**src/rtl/avalon_arb_pkg.sv**
```systemverilog
// Shared types for the two-master Avalon RAM arbiter.
//   state_t      : sequencer states (IDLE -> [WAIT] -> DONE -> IDLE)
//   M_INSTR/M_DATA: master indices (m0 = instruction, m1 = data)
//   avalon_req_t : request fields captured when a master is granted
package avalon_arb_pkg;

    typedef enum logic [1:0] {
        IDLE = 2'd0,
        WAIT = 2'd1,
        DONE = 2'd2
    } state_t;

    localparam logic M_INSTR = 1'b0;
    localparam logic M_DATA  = 1'b1;

    typedef struct packed {
        logic [31:0] address;
        logic [31:0] writedata;
        logic [3:0]  byteenable;
        logic        read;
        logic        write;
    } avalon_req_t;

    // One-hot grant vector for a master index.
    function automatic logic [1:0] grant_onehot(input logic idx);
        return idx ? 2'b10 : 2'b01;
    endfunction

endpackage

```
**src/rtl/avalon_wait_counter.sv**
```systemverilog
// Loadable, saturating down-counter timing the slave wait states.
//   clk, reset    : clock, synchronous active-high reset (count -> 0)
//   load_i        : load load_val_i (has priority over dec_i)
//   load_val_i    : value to load
//   dec_i         : decrement by one; holds at zero instead of wrapping
//   count_o       : current count
//   zero_o        : count_o == 0
module avalon_wait_counter #(
    parameter int CW = 4
) (
    input  logic          clk,
    input  logic          reset,
    input  logic          load_i,
    input  logic [CW-1:0] load_val_i,
    input  logic          dec_i,
    output logic [CW-1:0] count_o,
    output logic          zero_o
);

    logic [CW-1:0] cnt_q;
    logic [CW-1:0] cnt_d;

    always_comb begin
        // NOTE: every combinational output gets a default first so no path leaves it unassigned (no latch).
        cnt_d = cnt_q;
        if (load_i) begin
            cnt_d = load_val_i;
        end else if (dec_i && (cnt_q != '0)) begin
            cnt_d = cnt_q - 1'b1;
        end
    end

    // NOTE: state registers use non-blocking assignments so all flops update together at the edge.
    always_ff @(posedge clk) begin
        if (reset) begin
            cnt_q <= '0;
        end else begin
            cnt_q <= cnt_d;
        end
    end

    assign count_o = cnt_q;
    assign zero_o  = (cnt_q == '0);

endmodule

```
**src/rtl/avalon_ram_arbiter.sv**
```systemverilog
// Round-robin arbiter and wait-state sequencer giving the CPU instruction
// master (m0) and data master (m1) exclusive access to one Avalon RAM port.
//   clk, reset          : clock, synchronous active-high reset
//   m0_* / m1_*         : Avalon-MM slave ports facing the two masters
//   s_*                 : Avalon-MM master port to the RAM
//   s_assert_waitrequest: RAM strobe; the RAM transfers on its falling edge,
//                         which happens exactly once per granted transaction
//   grant               : one-hot owner, 00 while idle
module avalon_ram_arbiter #(
    parameter int WAIT_CYCLES = 2,
    parameter int CW          = 4
) (
    input  logic        clk,
    input  logic        reset,

    input  logic [31:0] m0_address,
    input  logic        m0_read,
    input  logic        m0_write,
    input  logic [31:0] m0_writedata,
    input  logic [3:0]  m0_byteenable,
    output logic        m0_waitrequest,
    output logic [31:0] m0_readdata,

    input  logic [31:0] m1_address,
    input  logic        m1_read,
    input  logic        m1_write,
    input  logic [31:0] m1_writedata,
    input  logic [3:0]  m1_byteenable,
    output logic        m1_waitrequest,
    output logic [31:0] m1_readdata,

    output logic [31:0] s_address,
    output logic        s_read,
    output logic        s_write,
    output logic [31:0] s_writedata,
    output logic [3:0]  s_byteenable,
    output logic        s_assert_waitrequest,
    input  logic [31:0] s_readdata,

    output logic [1:0]  grant
);

    import avalon_arb_pkg::*;

    // Counter preload on entering WAIT; unused when WAIT is skipped.
    localparam logic [CW-1:0] LOAD_VAL = (WAIT_CYCLES > 0) ? CW'(WAIT_CYCLES - 1) : '0;

    state_t      state_q, state_d;
    logic        last_grant_q, last_grant_d;  // also the current owner outside IDLE
    avalon_req_t req_q, req_d;

    logic          m0_req, m1_req;
    logic          winner;
    logic          cnt_load, cnt_dec, cnt_zero;
    logic [CW-1:0] cnt_value;

    assign m0_req = m0_read | m0_write;
    assign m1_req = m1_read | m1_write;

    // On a tie the master that did not win last time gets the port.
    always_comb begin
        if (m0_req && m1_req) begin
            winner = ~last_grant_q;
        end else begin
            winner = m1_req ? M_DATA : M_INSTR;
        end
    end

    avalon_wait_counter #(.CW(CW)) u_wait_counter (
        .clk        (clk),
        .reset      (reset),
        .load_i     (cnt_load),
        .load_val_i (LOAD_VAL),
        .dec_i      (cnt_dec),
        .count_o    (cnt_value),
        .zero_o     (cnt_zero)
    );

    // Next state, arbitration and request capture.
    always_comb begin
        state_d      = state_q;
        last_grant_d = last_grant_q;
        req_d        = req_q;
        cnt_load     = 1'b0;
        cnt_dec      = 1'b0;
        unique case (state_q)
            IDLE: begin
                if (m0_req || m1_req) begin
                    last_grant_d = winner;
                    if (winner == M_DATA) begin
                        req_d = '{m1_address, m1_writedata, m1_byteenable, m1_read, m1_write};
                    end else begin
                        req_d = '{m0_address, m0_writedata, m0_byteenable, m0_read, m0_write};
                    end
                    // Both strobes high is treated as a read.
                    req_d.write = req_d.write & ~req_d.read;
                    cnt_load    = 1'b1;
                    state_d     = (WAIT_CYCLES == 0) ? DONE : WAIT;
                end
            end
            WAIT: begin
                if (cnt_zero) begin
                    state_d = DONE;
                end else begin
                    cnt_dec = 1'b1;
                end
            end
            DONE: begin
                state_d = IDLE;
            end
            default: begin
                state_d = IDLE;
            end
        endcase
    end

    always_ff @(posedge clk) begin
        if (reset) begin
            state_q      <= IDLE;
            last_grant_q <= M_DATA;
            req_q        <= '0;
        end else begin
            state_q      <= state_d;
            last_grant_q <= last_grant_d;
            req_q        <= req_d;
        end
    end

    // Slave side is driven only from the captured request, so master
    // changes after the grant cannot reach the RAM.
    always_comb begin
        grant                = 2'b00;
        s_address            = '0;
        s_read               = 1'b0;
        s_write              = 1'b0;
        s_writedata          = '0;
        s_byteenable         = '0;
        s_assert_waitrequest = 1'b1;
        m0_waitrequest       = 1'b1;
        m1_waitrequest       = 1'b1;
        if ((state_q == WAIT) || (state_q == DONE)) begin
            grant        = grant_onehot(last_grant_q);
            s_address    = req_q.address;
            s_read       = req_q.read;
            s_write      = req_q.write;
            s_writedata  = req_q.writedata;
            s_byteenable = req_q.byteenable;
        end
        if (state_q == DONE) begin
            s_assert_waitrequest = 1'b0;
            m0_waitrequest       = (last_grant_q != M_INSTR);
            m1_waitrequest       = (last_grant_q != M_DATA);
        end
    end

    assign m0_readdata = s_readdata;
    assign m1_readdata = s_readdata;

    // Counter value is only consumed through its zero flag.
    logic unused_cnt;
    assign unused_cnt = ^cnt_value;

endmodule
```
**config.mk**
```make
export PLATFORM = ihp-sg13g2
export DESIGN_NAME = avalon_ram_arbiter
export DESIGN_NICKNAME = d
export VERILOG_FILES = /design/src/rtl/avalon_arb_pkg.sv /design/src/rtl/avalon_wait_counter.sv /design/src/rtl/avalon_ram_arbiter.sv
export SDC_FILE = /design/constraint.sdc
export NUM_CORES = 1
export LEC_CHECK = 0
export BUFFER_PORTS_ARGS = -buffer_cell sg13g2_buf_2
export CAP_MARGIN = 15
export CORE_AREA = 35 35 173 176
export CTS_CLUSTER_DIAMETER = 50
export DETAILED_ROUTE_END_ITERATION = 10
export DIE_AREA = 0 0 208 211
export MAX_ROUTING_LAYER = Metal4
export PLACE_DENSITY = 0.79
export RECOVER_POWER = 100
export SYNTH_ARGS = -nofsm -noshare
export SYNTH_HDL_FRONTEND = slang
export SYNTH_SLANG_ARGS = --single-unit
export TNS_END_PERCENT = 5
```
**constraint.sdc**
```tcl
create_clock -name clk -period 1.1 [get_ports clk]
set_input_delay 0.11 -clock clk [delete_from_list [all_inputs] [get_ports clk]]
set_output_delay 0.11 -clock clk [all_outputs]
set_load 0.05 [all_outputs]
```
* Yosys cells after proc, flatten, opt, wreduce, memory -nomap -nowiden
Index checks and enable logic that the tools add are counted.
** Operators by class
- Muxes and demuxes :: 24
- Bitwise gates (word level) :: 5
- Reduce and logical (&&, ||, !) cells :: 11
- Equality and inequality tests :: 4
- Add/subtract/negate cells :: 1
** Operators with widths (number)
- 2-to-1 mux 70 bit :: 3
- 2-to-1 mux 32 bit :: 2
- 2-to-1 mux 1 bit :: 13
- 2-to-1 mux 2 bit :: 4
- zero test 4 bit :: 1
- 2-to-1 mux 4 bit :: 1
- != test 2 bit, second input constant :: 2
- one-hot mux 2 bit (2 select lines) :: 1
- AND reduction 2 bit :: 2
- nonzero test 4 bit :: 1
- subtractor 4 x 1 -> 4 bit, second input constant :: 1
- == test 2 x 1 -> 1 bit, second input constant :: 1
- == test 2 bit, second input constant :: 1
- logical AND 1 bit :: 2
- zero test 2 bit :: 1
- logical OR 1 bit :: 2
- NOT 1 bit :: 2
- OR 1 bit :: 2
- nonzero test 2 bit :: 1
- OR reduction 2 bit :: 1
- bitwise AND 1 bit :: 1
** Storage, ports and cells
- Word-level logic and storage cells :: 54
- Input port bits :: 174
- Bits in registers :: 77
- Output and inout port bits :: 139

* Depth between registers and ports, before layout
Gate-level depths: netlist (run 1).
- Depth after elaboration :: 8
- Gate-level depth with buffers :: 8
- Gate-level depth less buffers :: 4

* Hierarchy
From an unflattened synthesis (run 1), not the netlist that was laid out.
** Unflattened totals
- Cell total of the unflattened synthesis :: 597
- Area, all modules :: 8767.2 um2
** Modules (own cells, without submodules)
- avalon_ram_arbiter :: area an instance 8320.8 um2, instances 1, seq. area each 3576.2 um2, cells an instance 568
- avalon_wait_counter :: area an instance 446.3 um2, instances 1, seq. area each 196.0 um2, cells an instance 29

* Worst setup path before layout (run 1)
OpenSTA, ideal clock, no wires.
- Path type :: register -> output
- Start :: reg state_q[1]
- End :: out s_address[12]
- Stages on the path, launching flop included :: 5
- Buffers on the path :: 1
- Path slack :: -0.042 ns
- Data required time :: 0.990 ns
- Data arrival time :: 1.032 ns
- Path through :: dfrbpq_1 > nor2b_2 > inv_2 > buf_1 > a21oi_1
** On the way
- Word-level cells in the longest chain between the ends :: 3
- Elaborated cells on any way between the ends :: 4
- Those cells by class :: 2 x eq/ne; 1 x mux; 1 x reduce/logical
** RTL lines
- start: declaration :: line avalon_ram_arbiter.sv:48 : state_t state_q, state_d;
- start signal: assignment :: line avalon_ram_arbiter.sv:123 : state_q <= state_d;
- == test 2 x 1 -> 1 bit / == test 2 bit (equally long branches) :: line avalon_ram_arbiter.sv:141 : if ((state_q == WAIT) || (state_q == DONE)) begin
- logical OR 1 bit (*) :: line avalon_ram_arbiter.sv:141
- 2-to-1 mux 32 bit (*) :: line avalon_ram_arbiter.sv:141
- end: declaration :: line avalon_ram_arbiter.sv:32 : output logic [31:0] s_address,
Mark *: on every way between the ends. The rest lies on a longest branch, timed or not.

* Final worst setup path (run 1)
- Start :: reg state_q[1]
- End :: out s_address[30]
Same word-level chain as after synthesis.

==> impl_summary.log, run 1 <==
[metrics] ANT nets after route: 0
[metrics] max capacitance violation total: 0
[metrics] floorplan die width: 208 um
[metrics] ratio of cells with drive above 1 in the final layout: 35.08%
[metrics] Clock Path Buffers: 2
[metrics] count of different cell masters after synthesis: 26
[metrics] post-route clock skew: 0.005280 ns
[metrics] Non-Filler Cell Area, Final: 14590 sq um
[metrics] routed wl Metal3: 13340 um
[metrics] CTS H-Tree Depth: 4
[metrics] type of the worst min-delay path: in2reg
[metrics] most prevalent standard cell on the critical path: buf_8
[metrics] starting utilization of the core area: 45.77%
[metrics] minimum hold slack: 0.008415 ns
[metrics] transition time at the pin with the least slew margin: 0.2387 ns
[metrics] DR vias: 5867
[metrics] maximum frequency from static timing analysis: 810.0 MHz
[metrics] relative slew slack: 90.48%
[metrics] FF+latch count, synth: 77
[metrics] cell with the most instances after synthesis: a21oi_1
[metrics] count of warnings emitted by yosys: 1
[metrics] sort of element at the start of the critical path: register
[metrics] static leakage: 442.7 nW
[metrics] number of slew-limit violations in the final report: 0
[metrics] maximum single-stage delay on the critical path: 0.19 ns
[metrics] clock latency reported for the late side of the worst-skew pair: 0.33 ns
[metrics] # nets final: 1168
[metrics] number of global-route vias before repair: 5603
[metrics] clock root cell: buf_4
[metrics] Avg Synthesized Cell Area: 14.74 sq um
[metrics] required time of the critical path: 0.99 ns
[metrics] area growth from synthesis to layout: 70.06%
[metrics] sequential cell area: 3776 sq um
[metrics] CTS tree: done
[metrics] Post-Synthesis Cells: 582
[metrics] violated checks: max-fanout violations, negative setup slack
[metrics] largest area contributor in the synthesized netlist: dfrbpq_1
[metrics] Critical Path Fanout Max: 8
[metrics] All-Layer GR Usage: 13.35%
[metrics] data arrival time of the critical path: 1.12 ns
[metrics] Ant. Diodes: 0
[metrics] detail-routed via count per cell: 5.896
[metrics] length of routed wiring on Metal2: 18080 um
[metrics] min Tclk post-route: 1.235 ns
[metrics] Pwr Density: 637.8 nW/um^2
[metrics] number of endpoints failing setup at the final stage: 77
[metrics] critical path capture point type: output port
[metrics] worst-case vdd ir drop: 0.01340 V
[metrics] library cell contributing the largest single delay on the critical path: dfrbpq_2
[metrics] CP Cell Sequence: nor2b_2 -> inv_2 -> nand2_2 -> buf_8 -> buf_8 -> and2_1 -> buf_8
[metrics] DP Area: 10760 sq um
[metrics] wire length of the first global-routing pass: 46350 um
[metrics] number of antenna violations at the first check in global routing: 0
[metrics] most instantiated cells after synthesis: a21oi_1 (143), dfrbpq_1 (77), buf_1 (76), nand2_1 (76), and2_1 (39)
[metrics] ys flop type: dfrbpq_1
[metrics] floorplan core area: 18750 sq um
[metrics] outcome: complete, but fails checks
[metrics] crit path kind: reg2out
[metrics] pins over their fanout limit: 1
[metrics] area share of the leading cell type in the synthesized netlist: 43.96%
[metrics] CTS sink count: 77
[metrics] Hold Violations, Final: 0
[metrics] global route total overflow: 0
[metrics] clock transition at the registers of the reported paths: 0.03 ns
[metrics] RSZ-0062 raised after global routing: yes
[metrics] DRC violation count after routing: 0
[metrics] Layout fillers: 707
[metrics] total clock buffers created by CTS: 17
[metrics] final weighted congestion in routability-driven placement: 0.7353
[metrics] least setup slack across all paths after layout: -0.1345 ns
[metrics] tap cells: 0
[metrics] maximum number of pins on one net before global-route repair: 17
[metrics] Total Die Area: 43890 sq um
[metrics] total negative setup slack: -7.286 ns
[metrics] First-pass DRT Iterations: 5
[metrics] routed wl Metal4: 2572 um
[metrics] footprint of the multi-input gates: 3485 sq um
[metrics] final routed wirelength across all metal layers: 33990 um
[metrics] die height: 211 um
[metrics] DR iter-0 viols: 544
[metrics] I/O pin cnt: 313
[metrics] top cells by area in the synthesized netlist: dfrbpq_1 (44%), a21oi_1 (15%), buf_1 (6.4%), nand2_1 (6.4%), a221oi_1 (5.6%)
[metrics] top routing layer in use: Metal4
[metrics] number of port buffers: 216
[metrics] number of placement rows: 36
[metrics] register area share after synthesis: 43.96%
[metrics] post-detailed-route wirelength per cell: 34.16 um
[metrics] HPWL reported at the end of detailed placement: 22140 um
[metrics] Period Utilization, post-route: 112.2%
[metrics] netlist area before placement: 8580 sq um
-- cell usage in the layout, fill, tap and decap left out, drive strengths merged --
master / count
a221oi: 33
a21oi: 143
dlygate4sd3: 121
tiehi: 77
and2: 39
nor4: 4
dfrbpq: 77
o21ai: 38
nor2b: 2
a21o: 1
nand2b: 3
or3: 3
nand3b: 1
inv: 39
or2: 2
nor3: 3
nand2: 77
nand3: 2
buf: 330
-- layout make-up --
cell class / instances / area share (%)
clock inverter: 3 / 0.1119
multi-input combinational: 351 / 23.89
sequential: 77 / 25.88
clock buffer: 17 / 2.686
tie: 77 / 3.830
inverter: 36 / 1.355
timing repair buffer: 434 / 42.25
-- routing by layer --
| metal | vias to the layer above | track usage, % |
|---|---|---|
| Metal5 | - | - |
| Metal4 | 0 | 1.039 |
| Metal3 | 376 | 13.27 |
| Metal2 | 2758 | 25.75 |
| Metal1 | 2733 | - |
-- critical path: cells and delay by family (launching register included) --
family | cells | cell delay (ns)
flops | 1 | 0.19
buf+inv | 4 | 0.34
simple gates | 3 | 0.27
-- metrics by stage --
stage / power (mW) / setup slack (ns) / utilization (%) / cells
floorplan: 6.177 / -0.04162 / - / 658
global placement: 6.519 / 0.009962 / 57.36 / 851
detailed placement: 6.561 / -0.02911 / 57.39 / 852
CTS: 9.124 / -0.1365 / 76.58 / 986
global route: 9.635 / -0.2282 / 77.84 / 995
finish: 9.306 / -0.1345 / 77.84 / 995
-- power breakdown --
group          total (mW)  switching, mW  internal [mW]
registers            4.40          0.111           4.29
logic                3.05           1.61           1.44
clock network        1.86          0.755           1.10
-- what timing repair did --
action	CTS	global route
hold endpoints to repair	68	9
gates resized for setup	212	26
setup buffers	2	0
endpoints found under the setup margin	75	119
pin swaps	14	6
hold buffers	112	9
-- final timing paths --
| kind | start | endpoint | slack, ns | cells past startpoint |
|---|---|---|---|---|
| hold / removal | m1_writedata[22] | req_q[28]$_SDFFE_PP0P_ | 0.008 | 3 |
| setup reg to reg | state_q[1]$_SDFFE_PP0P_ | req_q[52]$_SDFFE_PP0P_ | -0.01 | 6 |
| hold reg to reg | u_wait_counter.count_o[3]$_SDFFE_PP0P_ | state_q[1]$_SDFFE_PP0P_ | 0.30 | 1 |
| setup / recovery | state_q[1]$_SDFFE_PP0P_ | s_address[30] | -0.13 | 7 |
-- sequential cells by signal, summed over array words and instances (netlist names) --
register,count
req_q,70
u_wait_counter.count_o,4
state_q,2
last_grant_q,1
-- kinds of logic (layout without fill, tap and decap cells) --
| kind of cell | Yosys count | count (layout) | synth area share, % |
|---|---|---|---|
| buf+inv | 153 | 490 | 17.87 |
| other cells | 1 | 77 | 0.08458 |
| simple gates | 136 | 136 | 13.22 |
| flops | 77 | 77 | 43.96 |
| compound gates | 215 | 215 | 24.87 |
No activity file was read; power rests on OpenSTA's default activity.
==> inputs of run 2 (changes only) <==
--- a/config.mk
+++ b/config.mk
@@ -5,14 +5,14 @@
 export SDC_FILE = /design/constraint.sdc
 export NUM_CORES = 1
 export LEC_CHECK = 0
-export BUFFER_PORTS_ARGS = -buffer_cell sg13g2_buf_2
+export BUFFER_PORTS_ARGS = -buffer_cell sg13g2_buf_4
 export CAP_MARGIN = 15
 export CORE_AREA = 35 35 173 176
 export CTS_CLUSTER_DIAMETER = 50
 export DETAILED_ROUTE_END_ITERATION = 10
 export DIE_AREA = 0 0 208 211
 export MAX_ROUTING_LAYER = Metal4
-export PLACE_DENSITY = 0.79
+export PLACE_DENSITY = 0.81
 export RECOVER_POWER = 100
 export SYNTH_ARGS = -nofsm -noshare
 export SYNTH_HDL_FRONTEND = slang
==> run 2 against run 1 <==
Net effect:
- the flow still finishes with violations (max-fanout violations, negative setup slack)
- sequential power about the same
- register-to-register slack got worse by 0.06 ns
- sequential cell count unchanged
- die area unchanged
- combinational power increased by 8.9%
- utilization increased by 5.2 points
- critical path depth decreased by 1
- fmax decreased by 2.7%
- critical endpoint is now s_address[5]
==> impl_summary.log, run 2 (synthesis gave the netlist of run 1 again) <==
[metrics] die height: 211 um
[metrics] tap cells: 0
[metrics] CTS sink count: 77
[metrics] global route total overflow: 0
[metrics] number of slew-limit violations in the final report: 0
[metrics] First-pass DRT Iterations: 6
[metrics] worst-case vdd ir drop: 0.02991 V
[metrics] final routed wirelength across all metal layers: 36440 um
[metrics] clock latency reported for the late side of the worst-skew pair: 0.34 ns
[metrics] Ant. Diodes: 0
[metrics] ratio of cells with drive above 1 in the final layout: 33.83%
[metrics] number of antenna violations at the first check in global routing: 0
[metrics] number of placement rows: 36
[metrics] type of the worst min-delay path: in2reg
[metrics] Hold Violations, Final: 0
[metrics] Largest register FFs: 70
[metrics] commonest non-fill, non-tap cell in the layout: buf_4
[metrics] Critical Path Fanout Max: 7
[metrics] starting utilization of the core area: 45.77%
[metrics] total clock buffers created by CTS: 17
[metrics] routed wl Metal3: 13950 um
[metrics] wire length of the first global-routing pass: 49740 um
[metrics] min Tclk post-route: 1.269 ns
[metrics] cells on worst reg2reg path: 7
[metrics] DR vias: 6205
[metrics] Clock Path Buffers: 2
[metrics] floorplan die width: 208 um
[metrics] number of endpoints failing setup at the final stage: 88
[metrics] Total Die Area: 43890 sq um
[metrics] register with the most flip-flops: req_q
[metrics] pins over their fanout limit: 1
[metrics] # nets final: 1178
[metrics] max capacitance violation total: 0
[metrics] floorplan core area: 18750 sq um
[metrics] footprint of the multi-input gates: 3480 sq um
[metrics] I/O pin cnt: 313
[metrics] sequential cell area: 3776 sq um
[metrics] maximum frequency from static timing analysis: 788.1 MHz
[metrics] number of port buffers: 216
[metrics] data arrival time of the critical path: 1.16 ns
[metrics] Layout fillers: 581
[metrics] CTS tree: done
[metrics] relative slew slack: 92.31%
[metrics] transition time at the pin with the least slew margin: 0.1928 ns
[metrics] detail-routed via count per cell: 6.174
[metrics] critical path capture point type: output port
[metrics] most frequent cells in the layout: buf_4 (160), dlygate4sd3_1 (126), a21oi_1 (109), buf_8 (109), tiehi (77)
[metrics] Period Utilization, post-route: 115.3%
[metrics] DRC violation count after routing: 0
[metrics] outcome: complete, but fails checks
[metrics] post-route clock skew: 0.003716 ns
[metrics] worst hold path cell count: 3
[metrics] HPWL reported at the end of detailed placement: 23450 um
[metrics] routed wl Metal4: 3526 um
[metrics] required time of the critical path: 0.99 ns
[metrics] All-Layer GR Usage: 14.21%
[metrics] Pwr Density: 616.8 nW/um^2
[metrics] PnR Total Power: 9.600 mW
[metrics] post-detailed-route wirelength per cell: 36.26 um
[metrics] number of global-route vias before repair: 5970
[metrics] maximum number of pins on one net before global-route repair: 17
[metrics] clock root cell: buf_4
[metrics] DR iter-0 viols: 569
[metrics] area growth from synthesis to layout: 81.39%
[metrics] ANT nets after route: 0
[metrics] RSZ-0062 raised after global routing: yes
[metrics] CTS H-Tree Depth: 4
[metrics] violated checks: max-fanout violations, negative setup slack
[metrics] length of routed wiring on Metal2: 18960 um
[metrics] clock transition at the registers of the reported paths: 0.03 ns
[metrics] crit path kind: reg2out
[metrics] least setup slack across all paths after layout: -0.1688 ns
[metrics] final weighted congestion in routability-driven placement: 0.7405
[metrics] share of the core filled with cells: 83.02%
[metrics] static leakage: 418.2 nW
[metrics] sort of element at the start of the critical path: register
run 2: cell types whose count changed in the layout (fill, tap and decap cells not counted), moves of 6 or more:
cell,delta
buf_1,+16
buf_8,+6
buf_2,-157
buf_4,+139
run 2: final timing paths:
kind | start | slack, ns | end
max reg2reg | state_q[1]$_SDFFE_PP0P_ | -0.07 | req_q[11]$_SDFFE_PP0P_
min | m1_writedata[14] | 0.01 | req_q[20]$_SDFFE_PP0P_
max | state_q[1]$_SDFFE_PP0P_ | -0.17 | s_address[5]
min reg2reg | req_q[1]$_SDFFE_PP0P_ | 0.30 | req_q[1]$_SDFFE_PP0P_
run 2: cell type report:
class	instances	area share, %
tie	77	3.591
timing repair buffer	444	45.90
clock inverter	3	0.1049
clock buffer	17	2.518
inverter	36	1.271
sequential	77	24.26
multi-input combinational	351	22.36
run 2: routing by layer:
metal   share of wire, %  vias up  track usage (%)
Metal1                 -     2757                -
Metal2                52     2996            26.98
Metal3                38      452            13.83
Metal4               9.7        0            1.902
Metal5                 0        -                -
run 2: worst max-delay path, cell delays in order, from the launching register on:
cell and delay, ns:
dfrbpq_2 0.19, nor2b_2 0.11, inv_2 0.04, buf_4 0.12, buf_8 0.11, a21oi_2 0.12, buf_8 0.13
run 2: through the flow:
stage / setup slack [ns] / setup TNS [ns] / std cells / instance area [sq um] / hold slack, ns
floorplan: -0.04162 / -0.3746 / 658 / 9132 / 0.2114
global placement: 0.003311 / 0 / 854 / 11960 / 0.2203
detailed placement: -0.03182 / -0.1211 / 854 / 11960 / 0.2203
CTS: -0.1506 / -8.583 / 1003 / 15460 / 0.001100
global route: -0.2333 / -16.73 / 1005 / 15560 / 0.001306
finish: -0.1688 / -9.000 / 1005 / 15560 / 0.01286
run 2: timing repair:
action / 4_1_cts / 5_1_grt
hold endpoints to repair: 72 / 2
setup buffers: 5 / 0
resized for setup: 139 / 28
endpoints found under the setup margin: 73 / 114
pin swaps: 19 / 5
hold buffers: 124 / 2
run 2: where the power goes:
part           switching, mW  internal, mW  total [mW]
registers              0.115          4.29        4.40
logic                   1.68          1.63        3.32
clock network          0.777          1.10        1.88
